### src/rtl/axi_rd_responder_pkg.sv
// Shared AXI encodings and FSM state type for the AXI read responder.
package axi_rd_responder_pkg;

    typedef enum logic [1:0] {
        BURST_FIXED = 2'd0,
        BURST_INCR  = 2'd1,
        BURST_WRAP  = 2'd2,
        BURST_RSVD  = 2'd3
    } axi_burst_e;

    typedef enum logic [1:0] {
        RESP_OKAY   = 2'd0,
        RESP_EXOKAY = 2'd1,
        RESP_SLVERR = 2'd2,
        RESP_DECERR = 2'd3
    } axi_resp_e;

    typedef enum logic [1:0] {
        ST_IDLE  = 2'd0,
        ST_BURST = 2'd1,
        ST_DRAIN = 2'd2
    } rd_state_e;

    function automatic logic wrap_len_legal(input logic [7:0] len);
        return len inside {8'd1, 8'd3, 8'd7, 8'd15};
    endfunction

endpackage

### src/rtl/axi_rd_responder_skid.sv
// Two-entry R-beat FIFO {data,resp,last}; an empty FIFO passes the incoming
// beat straight through so the SRAM read latency is not extended.
module axi_rd_responder_skid #(
    parameter int unsigned DW = 64
) (
    input  logic          clk,
    input  logic          rst_n,
    input  logic          push_i,
    input  logic [DW-1:0] push_data_i,
    input  logic [1:0]    push_resp_i,
    input  logic          push_last_i,
    input  logic          pop_ready_i,
    output logic          out_valid_o,
    output logic [DW-1:0] out_data_o,
    output logic [1:0]    out_resp_o,
    output logic          out_last_o,
    output logic [1:0]    count_o
);

    localparam int unsigned EW = DW + 3;

    logic [EW-1:0] ent_q [2];
    logic [EW-1:0] ent_d [2];
    logic [1:0]    cnt_q;
    logic [1:0]    cnt_d;
    logic [EW-1:0] in_ent;
    logic [EW-1:0] head;
    logic          pop;

    assign in_ent      = {push_data_i, push_resp_i, push_last_i};
    assign head        = (cnt_q != 2'd0) ? ent_q[0] : in_ent;
    assign out_valid_o = (cnt_q != 2'd0) | push_i;
    assign pop         = out_valid_o & pop_ready_i;
    assign out_data_o  = head[EW-1:3];
    assign out_resp_o  = head[2:1];
    assign out_last_o  = out_valid_o & head[0];
    assign count_o     = cnt_q;

    // Upstream never pushes into a full FIFO without a pop (issue is gated on count).
    always_comb begin
        ent_d = ent_q;
        cnt_d = cnt_q;
        case (cnt_q)
            2'd0: begin
                if (push_i && !pop_ready_i) begin
                    ent_d[0] = in_ent;
                    cnt_d    = 2'd1;
                end
            end
            2'd1: begin
                if (pop) begin
                    if (push_i) ent_d[0] = in_ent;
                    else        cnt_d    = 2'd0;
                end else if (push_i) begin
                    ent_d[1] = in_ent;
                    cnt_d    = 2'd2;
                end
            end
            2'd2: begin
                if (pop) begin
                    ent_d[0] = ent_q[1];
                    if (push_i) ent_d[1] = in_ent;
                    else        cnt_d    = 2'd1;
                end
            end
            default: cnt_d = 2'd0;
        endcase
    end

    always_ff @(posedge clk or negedge rst_n) begin
        if (!rst_n) begin
            ent_q[0] <= '0;
            ent_q[1] <= '0;
            cnt_q    <= '0;
        end else begin
            ent_q <= ent_d;
            cnt_q <= cnt_d;
        end
    end

endmodule

### src/rtl/axi_rd_responder.sv
// AXI4 read-only responder (AR/R) in front of a 1-cycle-latency SRAM;
// one transaction at a time, FIXED/INCR/WRAP bursts, SLVERR for illegal beats.
module axi_rd_responder
    import axi_rd_responder_pkg::*;
#(
    parameter int unsigned                AXI_P_DW_BYTES = 3,
    parameter int unsigned                AXI_ADDR_WIDTH = 64,
    parameter int unsigned                AXI_ID_WIDTH   = 4,
    parameter int unsigned                AXI_USER_WIDTH = 1,
    parameter int unsigned                MEM_P_DEPTH    = 14,
    parameter logic [AXI_ADDR_WIDTH-1:0]  MEM_BASE       = 'h8000_0000
) (
    input  logic                          clk,
    input  logic                          rst_n,
    input  logic                          axi_ar_valid_i,
    output logic                          axi_ar_ready_o,
    input  logic [AXI_ADDR_WIDTH-1:0]     axi_ar_addr_i,
    input  logic [AXI_ID_WIDTH-1:0]       axi_ar_id_i,
    input  logic [AXI_USER_WIDTH-1:0]     axi_ar_user_i,
    input  logic [7:0]                    axi_ar_len_i,
    input  logic [2:0]                    axi_ar_size_i,
    input  logic [1:0]                    axi_ar_burst_i,
    input  logic [2:0]                    axi_ar_prot_i,
    input  logic                          axi_ar_lock_i,
    input  logic [3:0]                    axi_ar_cache_i,
    input  logic [3:0]                    axi_ar_qos_i,
    input  logic [3:0]                    axi_ar_region_i,
    input  logic                          axi_r_ready_i,
    output logic                          axi_r_valid_o,
    output logic [(8<<AXI_P_DW_BYTES)-1:0] axi_r_data_o,
    output logic [1:0]                    axi_r_resp_o,
    output logic                          axi_r_last_o,
    output logic [AXI_ID_WIDTH-1:0]       axi_r_id_o,
    output logic [AXI_USER_WIDTH-1:0]     axi_r_user_o,
    output logic                          mem_re_o,
    output logic [MEM_P_DEPTH-1:0]        mem_addr_o,
    input  logic [(8<<AXI_P_DW_BYTES)-1:0] mem_rdata_i
);

    localparam int unsigned DW       = 8 << AXI_P_DW_BYTES;
    localparam int unsigned AW       = AXI_ADDR_WIDTH;
    localparam int unsigned WIN_LOG2 = MEM_P_DEPTH + AXI_P_DW_BYTES;

    rd_state_e               state_q, state_d;
    logic                    ar_ready_q, ar_ready_d;
    logic [AXI_ID_WIDTH-1:0] id_q, id_d;
    logic [AXI_USER_WIDTH-1:0] user_q, user_d;
    logic [7:0]              len_q, len_d;
    logic [2:0]              size_q, size_d;
    axi_burst_e              burst_q, burst_d;
    logic [AW-1:0]           addr_q, addr_d;
    logic [7:0]              beat_cnt_q, beat_cnt_d;
    logic                    burst_err_q, burst_err_d;
    logic                    infl_q, infl_d;
    logic                    infl_err_q, infl_err_d;
    logic                    infl_last_q, infl_last_d;

    logic [AW-1:0]           step, wrap_mask, addr_inc, addr_next, off;
    logic                    in_range, beat_err, beat_last, issue;
    logic [1:0]              skid_cnt;
    logic                    unused_ok;

    assign unused_ok = ^{axi_ar_prot_i, axi_ar_lock_i, axi_ar_cache_i,
                         axi_ar_qos_i, axi_ar_region_i};

    assign step      = AW'(1) << size_q;
    assign wrap_mask = ((AW'(len_q) + AW'(1)) << size_q) - AW'(1);
    assign addr_inc  = addr_q + step;

    always_comb begin
        case (burst_q)
            BURST_FIXED: addr_next = addr_q;
            BURST_WRAP:  addr_next = (addr_q & ~wrap_mask) | (addr_inc & wrap_mask);
            default:     addr_next = addr_inc;
        endcase
    end

    // Addresses below MEM_BASE wrap to a huge offset, so one compare covers both bounds.
    assign off        = addr_q - MEM_BASE;
    assign in_range   = (off >> WIN_LOG2) == '0;
    assign beat_err   = burst_err_q | ~in_range;
    assign beat_last  = (beat_cnt_q == len_q);
    assign mem_addr_o = off[WIN_LOG2-1:AXI_P_DW_BYTES];
    assign mem_re_o   = issue & ~beat_err;

    always_comb begin
        state_d     = state_q;
        id_d        = id_q;
        user_d      = user_q;
        len_d       = len_q;
        size_d      = size_q;
        burst_d     = burst_q;
        addr_d      = addr_q;
        beat_cnt_d  = beat_cnt_q;
        burst_err_d = burst_err_q;
        issue       = 1'b0;
        unique case (state_q)
            ST_IDLE: begin
                if (axi_ar_valid_i && ar_ready_q) begin
                    id_d        = axi_ar_id_i;
                    user_d      = axi_ar_user_i;
                    len_d       = axi_ar_len_i;
                    size_d      = axi_ar_size_i;
                    burst_d     = axi_burst_e'(axi_ar_burst_i);
                    addr_d      = axi_ar_addr_i;
                    beat_cnt_d  = '0;
                    burst_err_d = (axi_ar_size_i > 3'(AXI_P_DW_BYTES))
                                | (axi_ar_burst_i == BURST_RSVD)
                                | ((axi_ar_burst_i == BURST_WRAP) && !wrap_len_legal(axi_ar_len_i));
                    state_d     = ST_BURST;
                end
            end
            ST_BURST: begin
                if ((2'(infl_q) + skid_cnt) < 2'd2) begin
                    issue      = 1'b1;
                    beat_cnt_d = beat_cnt_q + 8'd1;
                    addr_d     = addr_next;
                    if (beat_last) state_d = ST_DRAIN;
                end
            end
            ST_DRAIN: begin
                if ((skid_cnt == 2'd0 && !infl_q) ||
                    (axi_r_valid_o && axi_r_ready_i && axi_r_last_o)) begin
                    state_d = ST_IDLE;
                end
            end
            default: state_d = ST_IDLE;
        endcase
        ar_ready_d  = (state_d == ST_IDLE);
        infl_d      = issue;
        infl_err_d  = issue & beat_err;
        infl_last_d = issue & beat_last;
    end

    always_ff @(posedge clk or negedge rst_n) begin
        if (!rst_n) begin
            state_q     <= ST_IDLE;
            ar_ready_q  <= 1'b0;
            id_q        <= '0;
            user_q      <= '0;
            len_q       <= '0;
            size_q      <= '0;
            burst_q     <= BURST_FIXED;
            addr_q      <= '0;
            beat_cnt_q  <= '0;
            burst_err_q <= 1'b0;
            infl_q      <= 1'b0;
            infl_err_q  <= 1'b0;
            infl_last_q <= 1'b0;
        end else begin
            state_q     <= state_d;
            ar_ready_q  <= ar_ready_d;
            id_q        <= id_d;
            user_q      <= user_d;
            len_q       <= len_d;
            size_q      <= size_d;
            burst_q     <= burst_d;
            addr_q      <= addr_d;
            beat_cnt_q  <= beat_cnt_d;
            burst_err_q <= burst_err_d;
            infl_q      <= infl_d;
            infl_err_q  <= infl_err_d;
            infl_last_q <= infl_last_d;
        end
    end

    assign axi_ar_ready_o = ar_ready_q;
    assign axi_r_id_o     = id_q;
    assign axi_r_user_o   = user_q;

    axi_rd_responder_skid #(
        .DW (DW)
    ) u_skid (
        .clk         (clk),
        .rst_n       (rst_n),
        .push_i      (infl_q),
        .push_data_i (infl_err_q ? '0 : mem_rdata_i),
        .push_resp_i (infl_err_q ? RESP_SLVERR : RESP_OKAY),
        .push_last_i (infl_last_q),
        .pop_ready_i (axi_r_ready_i),
        .out_valid_o (axi_r_valid_o),
        .out_data_o  (axi_r_data_o),
        .out_resp_o  (axi_r_resp_o),
        .out_last_o  (axi_r_last_o),
        .count_o     (skid_cnt)
    );

endmodule
### config.mk
export PLATFORM = asap7
export DESIGN_NAME = axi_rd_responder
export DESIGN_NICKNAME = d
export VERILOG_FILES = /design/src/rtl/axi_rd_responder_pkg.sv /design/src/rtl/axi_rd_responder_skid.sv /design/src/rtl/axi_rd_responder.sv
export SDC_FILE = /design/constraint.sdc
export NUM_CORES = 1
export LEC_CHECK = 0
export ABC_AREA = 1
export BUFFER_PORTS_ARGS = -buffer_cell BUFx3_ASAP7_75t_R
export CAP_MARGIN = 25
export CELL_PAD_IN_SITES_DETAIL_PLACEMENT = 1
export CELL_PAD_IN_SITES_GLOBAL_PLACEMENT = 1
export CORE_MARGIN = 2
export CORE_UTILIZATION = 25
export CORNER = WC
export CTS_CLUSTER_SIZE = 30
export DETAILED_ROUTE_END_ITERATION = 12
export PLACE_DENSITY_LB_ADDON = 0.1
export SYNTH_ARGS = -nofsm -noshare
export SYNTH_HDL_FRONTEND = slang
export SYNTH_SLANG_ARGS = --single-unit
### constraint.sdc
# times in ps, capacitances in fF
create_clock -name clk -period 1685 [get_ports clk]
set_input_delay 168.5 -clock clk [delete_from_list [all_inputs] [get_ports clk]]
set_output_delay 168.5 -clock clk [all_outputs]
set_load 10 [all_outputs]
==> key figures, run 1 <==
Finish
  – # diodes: 0
  – Final nets: approximately 2500
  – Area Growth Syn to Fin: 15.9%
  – Fraction of layout cells with a size suffix above 1: 25.7%

Setup path
  – CP max-delay cell: BUFx2
  – Crit path max-delay family: buffers and inverters
  – CP arrival: approximately 780 ps
  – CP endpoint: axi_r_last_o
  – End of the worst register-to-register path: addr_q[13]
  – Buf+Inv Stages, Crit Path: 3
  – WP data required: approximately 1500 ps
  – Max Fanout on Critical Path: 39
  – Flop-to-flop setup slack: ~840 ps
  – CP Class: reg2out
  – Cell Chain, Critical Path: AND2x2 > INVx3 > BUFx2 > AO32x1 > BUFx3
  – Critical path origin: u_skid.count_o[1]
  – CP Launch Type: flop
  – Crit end category: output pin
  – Worst reg2reg path startpoint: size_q[1]
  – Reg2reg path depth: 16
  – CP Depth: 5
  – Slowest stage delay, CP: around 140 ps

Floorplanning
  – Initial Utilization: 25.3%
  – FP Rows: around 110
  – Die X: 35.1 µm
  – Chip Height: between 30 and 40 µm
  – IO Pins: 255
  – Die area: about 1200 µm²
  – Core area: between 900 and 1000 µm²

Placed design
  – PortBufs: 237
  – DP Worst Slack: roughly 800 ps
  – RD Place Congestion: 0.552
  – HPWL after DPL: approximately 5400 µm

Drt
  – TritonRoute pass-1 iters: 4
  – Initial DRC count: 292
  – # DRC: 0
  – Routed WL: ~7500 µm
  – Via-per-instance ratio: around 7
  – Routed vias: around 19000
  – Drt wl/cell: 2.83 µm
  – Remaining antenna violation count: 0

Yosys
  – Primary FF master, synth: DFFASRHQNx1
  – Synth top area cells: DFFASRHQNx1 36%, AO21x1 8.5%, OA21x2 7.8%, OAI21x1 7.2%, NAND2x1 5.8%
  – Synth unique cells: 47
  – Ys Warns: 1
  – Synthesized area: ~240 µm²
  – Syn avg cell area: about 0.12 µm²
  – Asr flop ratio synth: 100%
  – Leading area contributor after synthesis: DFFASRHQNx1
  – Commonest cells post-synth: 257 x INVx1, 235 x AO21x1, 231 x DFFASRHQNx1
  – Yosys top cell area share: around 36%
  – Yosys reg bits: around 230
  – Synth Instances: ~2000
  – Most numerous cell in the Yosys netlist: INVx1
  – Seq/Total Area, Yosys: between 30% and 40%

Min path
  – Min-delay worst type: in2async

Clock network
  – Clk slew on worst S/H paths: around 22 ps
  – Clock root cell: BUFx8
  – Clock Path Buffers: 3
  – Resized Gates After CTS: 0
  – Clock latency on the worst-skew pair: 127 ps
  – Hold buffer count at CTS: 0
  – CTS tree: built
  – H-tree depth reported by CTS: 1
  – CTS Sinks: ~230
  – TritonCTS Buffers: 18
  – # Post-CTS Setup Buffers: 0

Power and ir drop
  – Cell Pwr Density: approximately 4400 nW/µm²
  – Leakage: 2770 nW
  – Peak supply drop: ~1.5 mV

Global route
  – Vias in the first global route: 18000
  – Largest net degree at the start of global routing: 83
  – GRT Overall Usage: about 7%
  – GR Overflow Total: 0
  – Global-route wire length before repair: around 11000 µm

Timing
  – Max Slew Vio Count: 0
  – Final worst setup slack: roughly 740 ps
  – Final hold violations: 0
  – F_max: 1060 MHz
  – Final setup violation count: 0
  – RSZ-0062 raised after global routing: no
  – Worst-Margin Slew: between 200 and 300 ps
  – Sum of negative setup slack: 0 ps
  – Skew final: around 12 ps
  – Max transition margin: approximately 16%
  – Post-layout min period: roughly 950 ps
  – Final Cycle Share: 56.3%

Job
  – Max-cap violations: 0

Outcome
  – Status: complete, no violations
-- worst reg2reg max path: stages (launching register included) --
cell	delay, ps
DFFASRHQNx1	79
BUFx2	99
INVx2	94
NOR2x1	42
NAND2x1	26
XNOR2x1	49
NOR2x1	34
NAND2x1	22
AND2x2	41
OAI21x1	35
NAND2x1	30
NAND2x1	87
INVx1	52
AOI21x1	45
AND2x2	44
OAI21x1	15
NAND2x1	17
-- flip-flops by register name, indices dropped and copies added, names as in the netlist, 2 cells and up --
| name | cells |
|---|---|
| size_q | 3 |
| beat_cnt_q | 8 |
| burst_q | 2 |
| addr_q | 64 |
| u_skid.count_o | 2 |
| u_skid.ent_q | 132 |
| axi_r_id_o | 4 |
| state_q | 2 |
| len_q | 8 |
-- where the power goes --
group	internal [mW]	switching [mW]
sequential	0.222	0.0487
combinational	0.338	0.513
clock	0.0683	0.0532
-- kinds of logic (layout without fill, tap and decap cells) --
kind of cell / count (synthesis) / after routing / synth area share [%]
compound gates: 683 / 683 / 29.2
xor+xnor: 19 / 19 / 1.27
buf+inv: 403 / 556 / 9.25
flops: 231 / 231 / 36.2
other cells: 2 / 232 / 0.0361
simple gates: 624 / 624 / 24.0
-- metrics by stage --
step	cell area [µm²]	hold WS [ps]	utilization [%]	cells	total power, mW
3_3_place_gp	273	80.8	28.6	2599	1.13
5_1_grt	281	34.1	29.4	2631	1.31
4_1_cts	281	36.2	29.4	2631	1.26
3_5_place_dp	273	81.9	28.6	2599	1.14
2_1_floorplan	252	78.8	-	2192	0.990
6_report	281	39.7	29.4	2631	1.25
-- how the worst min path moves through the flow --
stage | cells past startpoint | to | slack [ps]
after global routing | 1 | u_skid.ent_q[85] | 34
after detailed placement | 1 | u_skid.ent_q[63] | 82
after floorplan | 1 | u_skid.ent_q[10] | 79
after CTS | 1 | u_skid.ent_q[88] | 36
after global placement | 1 | u_skid.ent_q[11] | 81
final | 1 | u_skid.ent_q[85] | 40
-- cell type report --
| type | count | area (µm²) |
|---|---|---|
| Fill cell | 5412 | 675 |
| Sequential cell | 231 | 87.6 |
| Tap cell | 286 | 8.34 |
| Timing Repair Buffer | 261 | 23.0 |
| Tie cell | 232 | 10.1 |
| Clock buffer | 26 | 6.87 |
| Multi-Input combinational cell | 1326 | 132 |
| Clock inverter | 6 | 0.802 |
| Inverter | 263 | 11.8 |
-- cell usage in the layout, fill, tap and decap left out, types with 3 or more instances in the layout --
cell / instances
AND4x1: 20
NOR2x1: 125
INVx1: 250
AND3x1: 115
OA21x2: 184
OR2x2: 5
BUFx2: 13
NAND2x2: 12
INVx2: 6
AND2x2: 56
OAI21x1: 150
DFFASRHQNx1: 231
NAND3x1: 9
INVx3: 5
INVx4: 6
BUFx3: 242
AOI22x1: 5
AOI21x1: 76
OA211x2: 5
NOR2x2: 3
BUFx5: 5
OR4x1: 10
BUFx16f: 16
BUFx8: 6
AO21x1: 235
XOR2x2: 15
BUFx10: 4
AO22x1: 11
NAND2x1: 161
OAI22x1: 7
AND2x4: 6
OR3x1: 78
TIEHIx1: 231
AND5x1: 17
AO32x1: 3
-- layer usage --
metal | vias to the layer above | track usage (%) | wire, µm
M3 | 666 | 14.5 | 3550
M5 | 2 | 1.56 | 272
M6 | 0 | 0 | 0
M2 | 10900 | 16.3 | 3120
M4 | 176 | 1.95 | 507
M7 | - | 0 | 0
M1 | 7045 | - | -
Power figures use the tool's default switching activity.
==> run 2, diff against run 1 <==
==> constraint.sdc (replaced) <==
# times in ps, capacitances in fF
create_clock -name clk -period 912 [get_ports clk]
set_input_delay 91.2 -clock clk [delete_from_list [all_inputs] [get_ports clk]]
set_output_delay 91.2 -clock clk [all_outputs]
set_load 10 [all_outputs]
==> key figures, run 2 (synthesis results as in run 1) <==
Outcome
  – Status: complete, no violations

Power and ir drop
  – Peak supply drop: between 2 and 2.5 mV
  – Leakage: approximately 2800 nW
  – Switching part of the total power: 49.4%
  – Cell Pwr Density: just over 8000 nW/µm²
  – Clock network power share: 9.7%
  – Gate power share: 68.4%
  – Sequential Power Share: 21.9%
  – Pint: roughly 1.2 mW
  – Sw Pwr: about 1.1 mW
  – Total power draw: around 2.3 mW

Global route
  – Grt M3 use: between 10% and 20%
  – GR Overflow Total: 0
  – GRT M2 Usage: between 10% and 20%
  – Vias in the first global route: 18000
  – GRT Overall Usage: between 7 and 8%
  – Global routing's busiest layer: M2
  – Routing usage on M4: 1.82%
  – Largest net degree at the start of global routing: 77
  – Global-route wire length before repair: approximately 11000 µm

Finish
  – # diodes: 0
  – Number of flip-flops in the largest register: 132
  – Final Util: just under 30%
  – Final nets: about 2500
  – Commonest cells after routing, fill and taps aside: 250 x INVx1, 239 x BUFx3, 235 x AO21x1
  – Commonest non-fill, non-tap cell in the layout: INVx1
  – Reg with most FFs: u_skid.ent_q
  – Post-route cell area: around 280 µm²
  – Area Growth Syn to Fin: 17.4%
  – Biggest regs: u_skid.ent_q: 132 flops, addr_q: 64 flops
  – Fraction of layout cells with a size suffix above 1: roughly 27%
  – Fillers: 5398

Timing
  – RSZ-0062 raised after global routing: no
  – F_max: about 1200 MHz
  – WHS: ~8.5 ps
  – Max transition margin: between 10% and 20%
  – Worst-Margin Slew: about 260 ps
  – Skew final: approximately 11 ps
  – Final setup violation count: 0
  – Post-layout min period: roughly 810 ps
  – Max Slew Vio Count: 0
  – Sum of negative setup slack: 0 ps
  – Final hold violations: 0
  – Final Cycle Share: 88.7%

Placed design
  – PortBufs: around 240
  – RD Place Congestion: about 0.56
  – HPWL after DPL: 5350 µm
  – Placed cell areas: 273 µm²

Drt
  – # DRC: 0
  – DR WL M3: between 3000 and 4000 µm
  – Remaining antenna violation count: 0
  – Drt wl/cell: around 2.8 µm
  – TritonRoute pass-1 iters: 4
  – Routed WL: around 7500 µm
  – WL M2: roughly 3200 µm
  – M4 WL post-DR: about 480 µm
  – Routed vias: roughly 19000
  – Initial DRC count: 320
  – Via-per-instance ratio: ~7.1

Clock network
  – CTS Sinks: between 200 and 250
  – Clock latency on the worst-skew pair: approximately 130 ps
  – CTS tree: built
  – Clock Path Buffers: 3
  – Clk slew on worst S/H paths: ~23 ps
  – Clock root cell: BUFx8
  – H-tree depth reported by CTS: 1
  – TritonCTS Buffers: 18

Floorplanning
  – Initial Utilization: between 20% and 30%
  – Die area: around 1200 µm²
  – Die X: 35.1 µm
  – Chip Height: between 30 and 40 µm
  – FP Rows: about 110
  – IO Pins: approximately 260
  – Core area: ~960 µm²

Setup path
  – Crit end category: flop
  – Max Fanout on Critical Path: 11
  – CP arrival: 893 ps
  – CP Class: reg2reg
  – WP data required: ~1000 ps
  – CP Launch Type: flop

Min path
  – Min-delay worst type: in2reg

Job
  – Max-cap violations: 0
[run 2: changes by cell type in the layout (fill, tap and decap cells not counted)]
cell / delta
BUFx10: +3
BUFx2: +43
BUFx3: -3
BUFx5: +4
BUFx6f: +1
BUFx8: -2
CKINVDCx10: -1
CKINVDCx5p33: +1
INVx3: +1
INVx4: -1
INVx6: -1
[run 2: final timing paths]
kind / start / end / slack (ps) / depth (start not counted)
worst min register to register: u_skid.ent_q[31] / u_skid.ent_q[31] / 81 / 1
worst max-delay path: size_q[1] / addr_q[48] / 103 / 12
worst min-delay path: axi_ar_addr_i[28] / addr_q[28] / 8 / 3
worst max register to register: size_q[1] / addr_q[48] / 103 / 12
max in group asynchronous: rst_n / len_q[0] / 788 / 3
min in group asynchronous: rst_n / u_skid.ent_q[83] / 24 / 3
[run 2: through the flow]
step / setup slack [ps] / std cells
global placement: 118 / 2599
detailed placement: 113 / 2599
global route: 65.4 / 2676
floorplan: 261 / 2192
CTS: 98.6 / 2675
finish: 103 / 2676
[run 2: timing repair]
action	CTS	global route
hold buffers	44	1
endpoints found under the hold margin	86	1
setup buffers	0	0
[run 2: power groups by stage]
stage	combinational (mW)	sequential [mW]	clock [mW]
floorplan	1.34	0.486	0
global placement	1.59	0.510	0
detailed placement	1.59	0.511	0
CTS	1.60	0.506	0.230
global route	1.67	0.514	0.239
finish	1.58	0.505	0.224
[run 2: per-layer routing]
metal | vias to the layer above | share of wire, %
M3 | 651 | 48
M2 | 11000 | 42
M4 | 164 | 6.4
M6 | 0 | 0
M5 | 2 | 3.2
M1 | 7135 | -
M7 | - | 0
[run 2: critical path, stage by stage (launching register included)]
cell and delay (ps):
DFFASRHQNx1 154, INVx2 88, NOR2x1 43, NAND2x1 34, XNOR2x1 49, OA21x2 54
OA21x2 45, OAI21x1 62, NAND3x2 68, NOR3x2 52, XOR2x2 61, NOR2x1 17
OAI22x1 27
[run 2: cell type report]
class                   instances  area, µm²  share of cell area [%]
multi-input cells            1326        132                    46.5
flip-flops and latches        231       87.6                    30.8
repair buffers                306       26.6                    9.35
inverters                     263       11.8                    4.17
tie cells                     232       10.1                    3.57
well taps                     286       8.34                    2.93
clock buffers                  27       7.03                    2.47
clock inverters                 5      0.642                   0.226
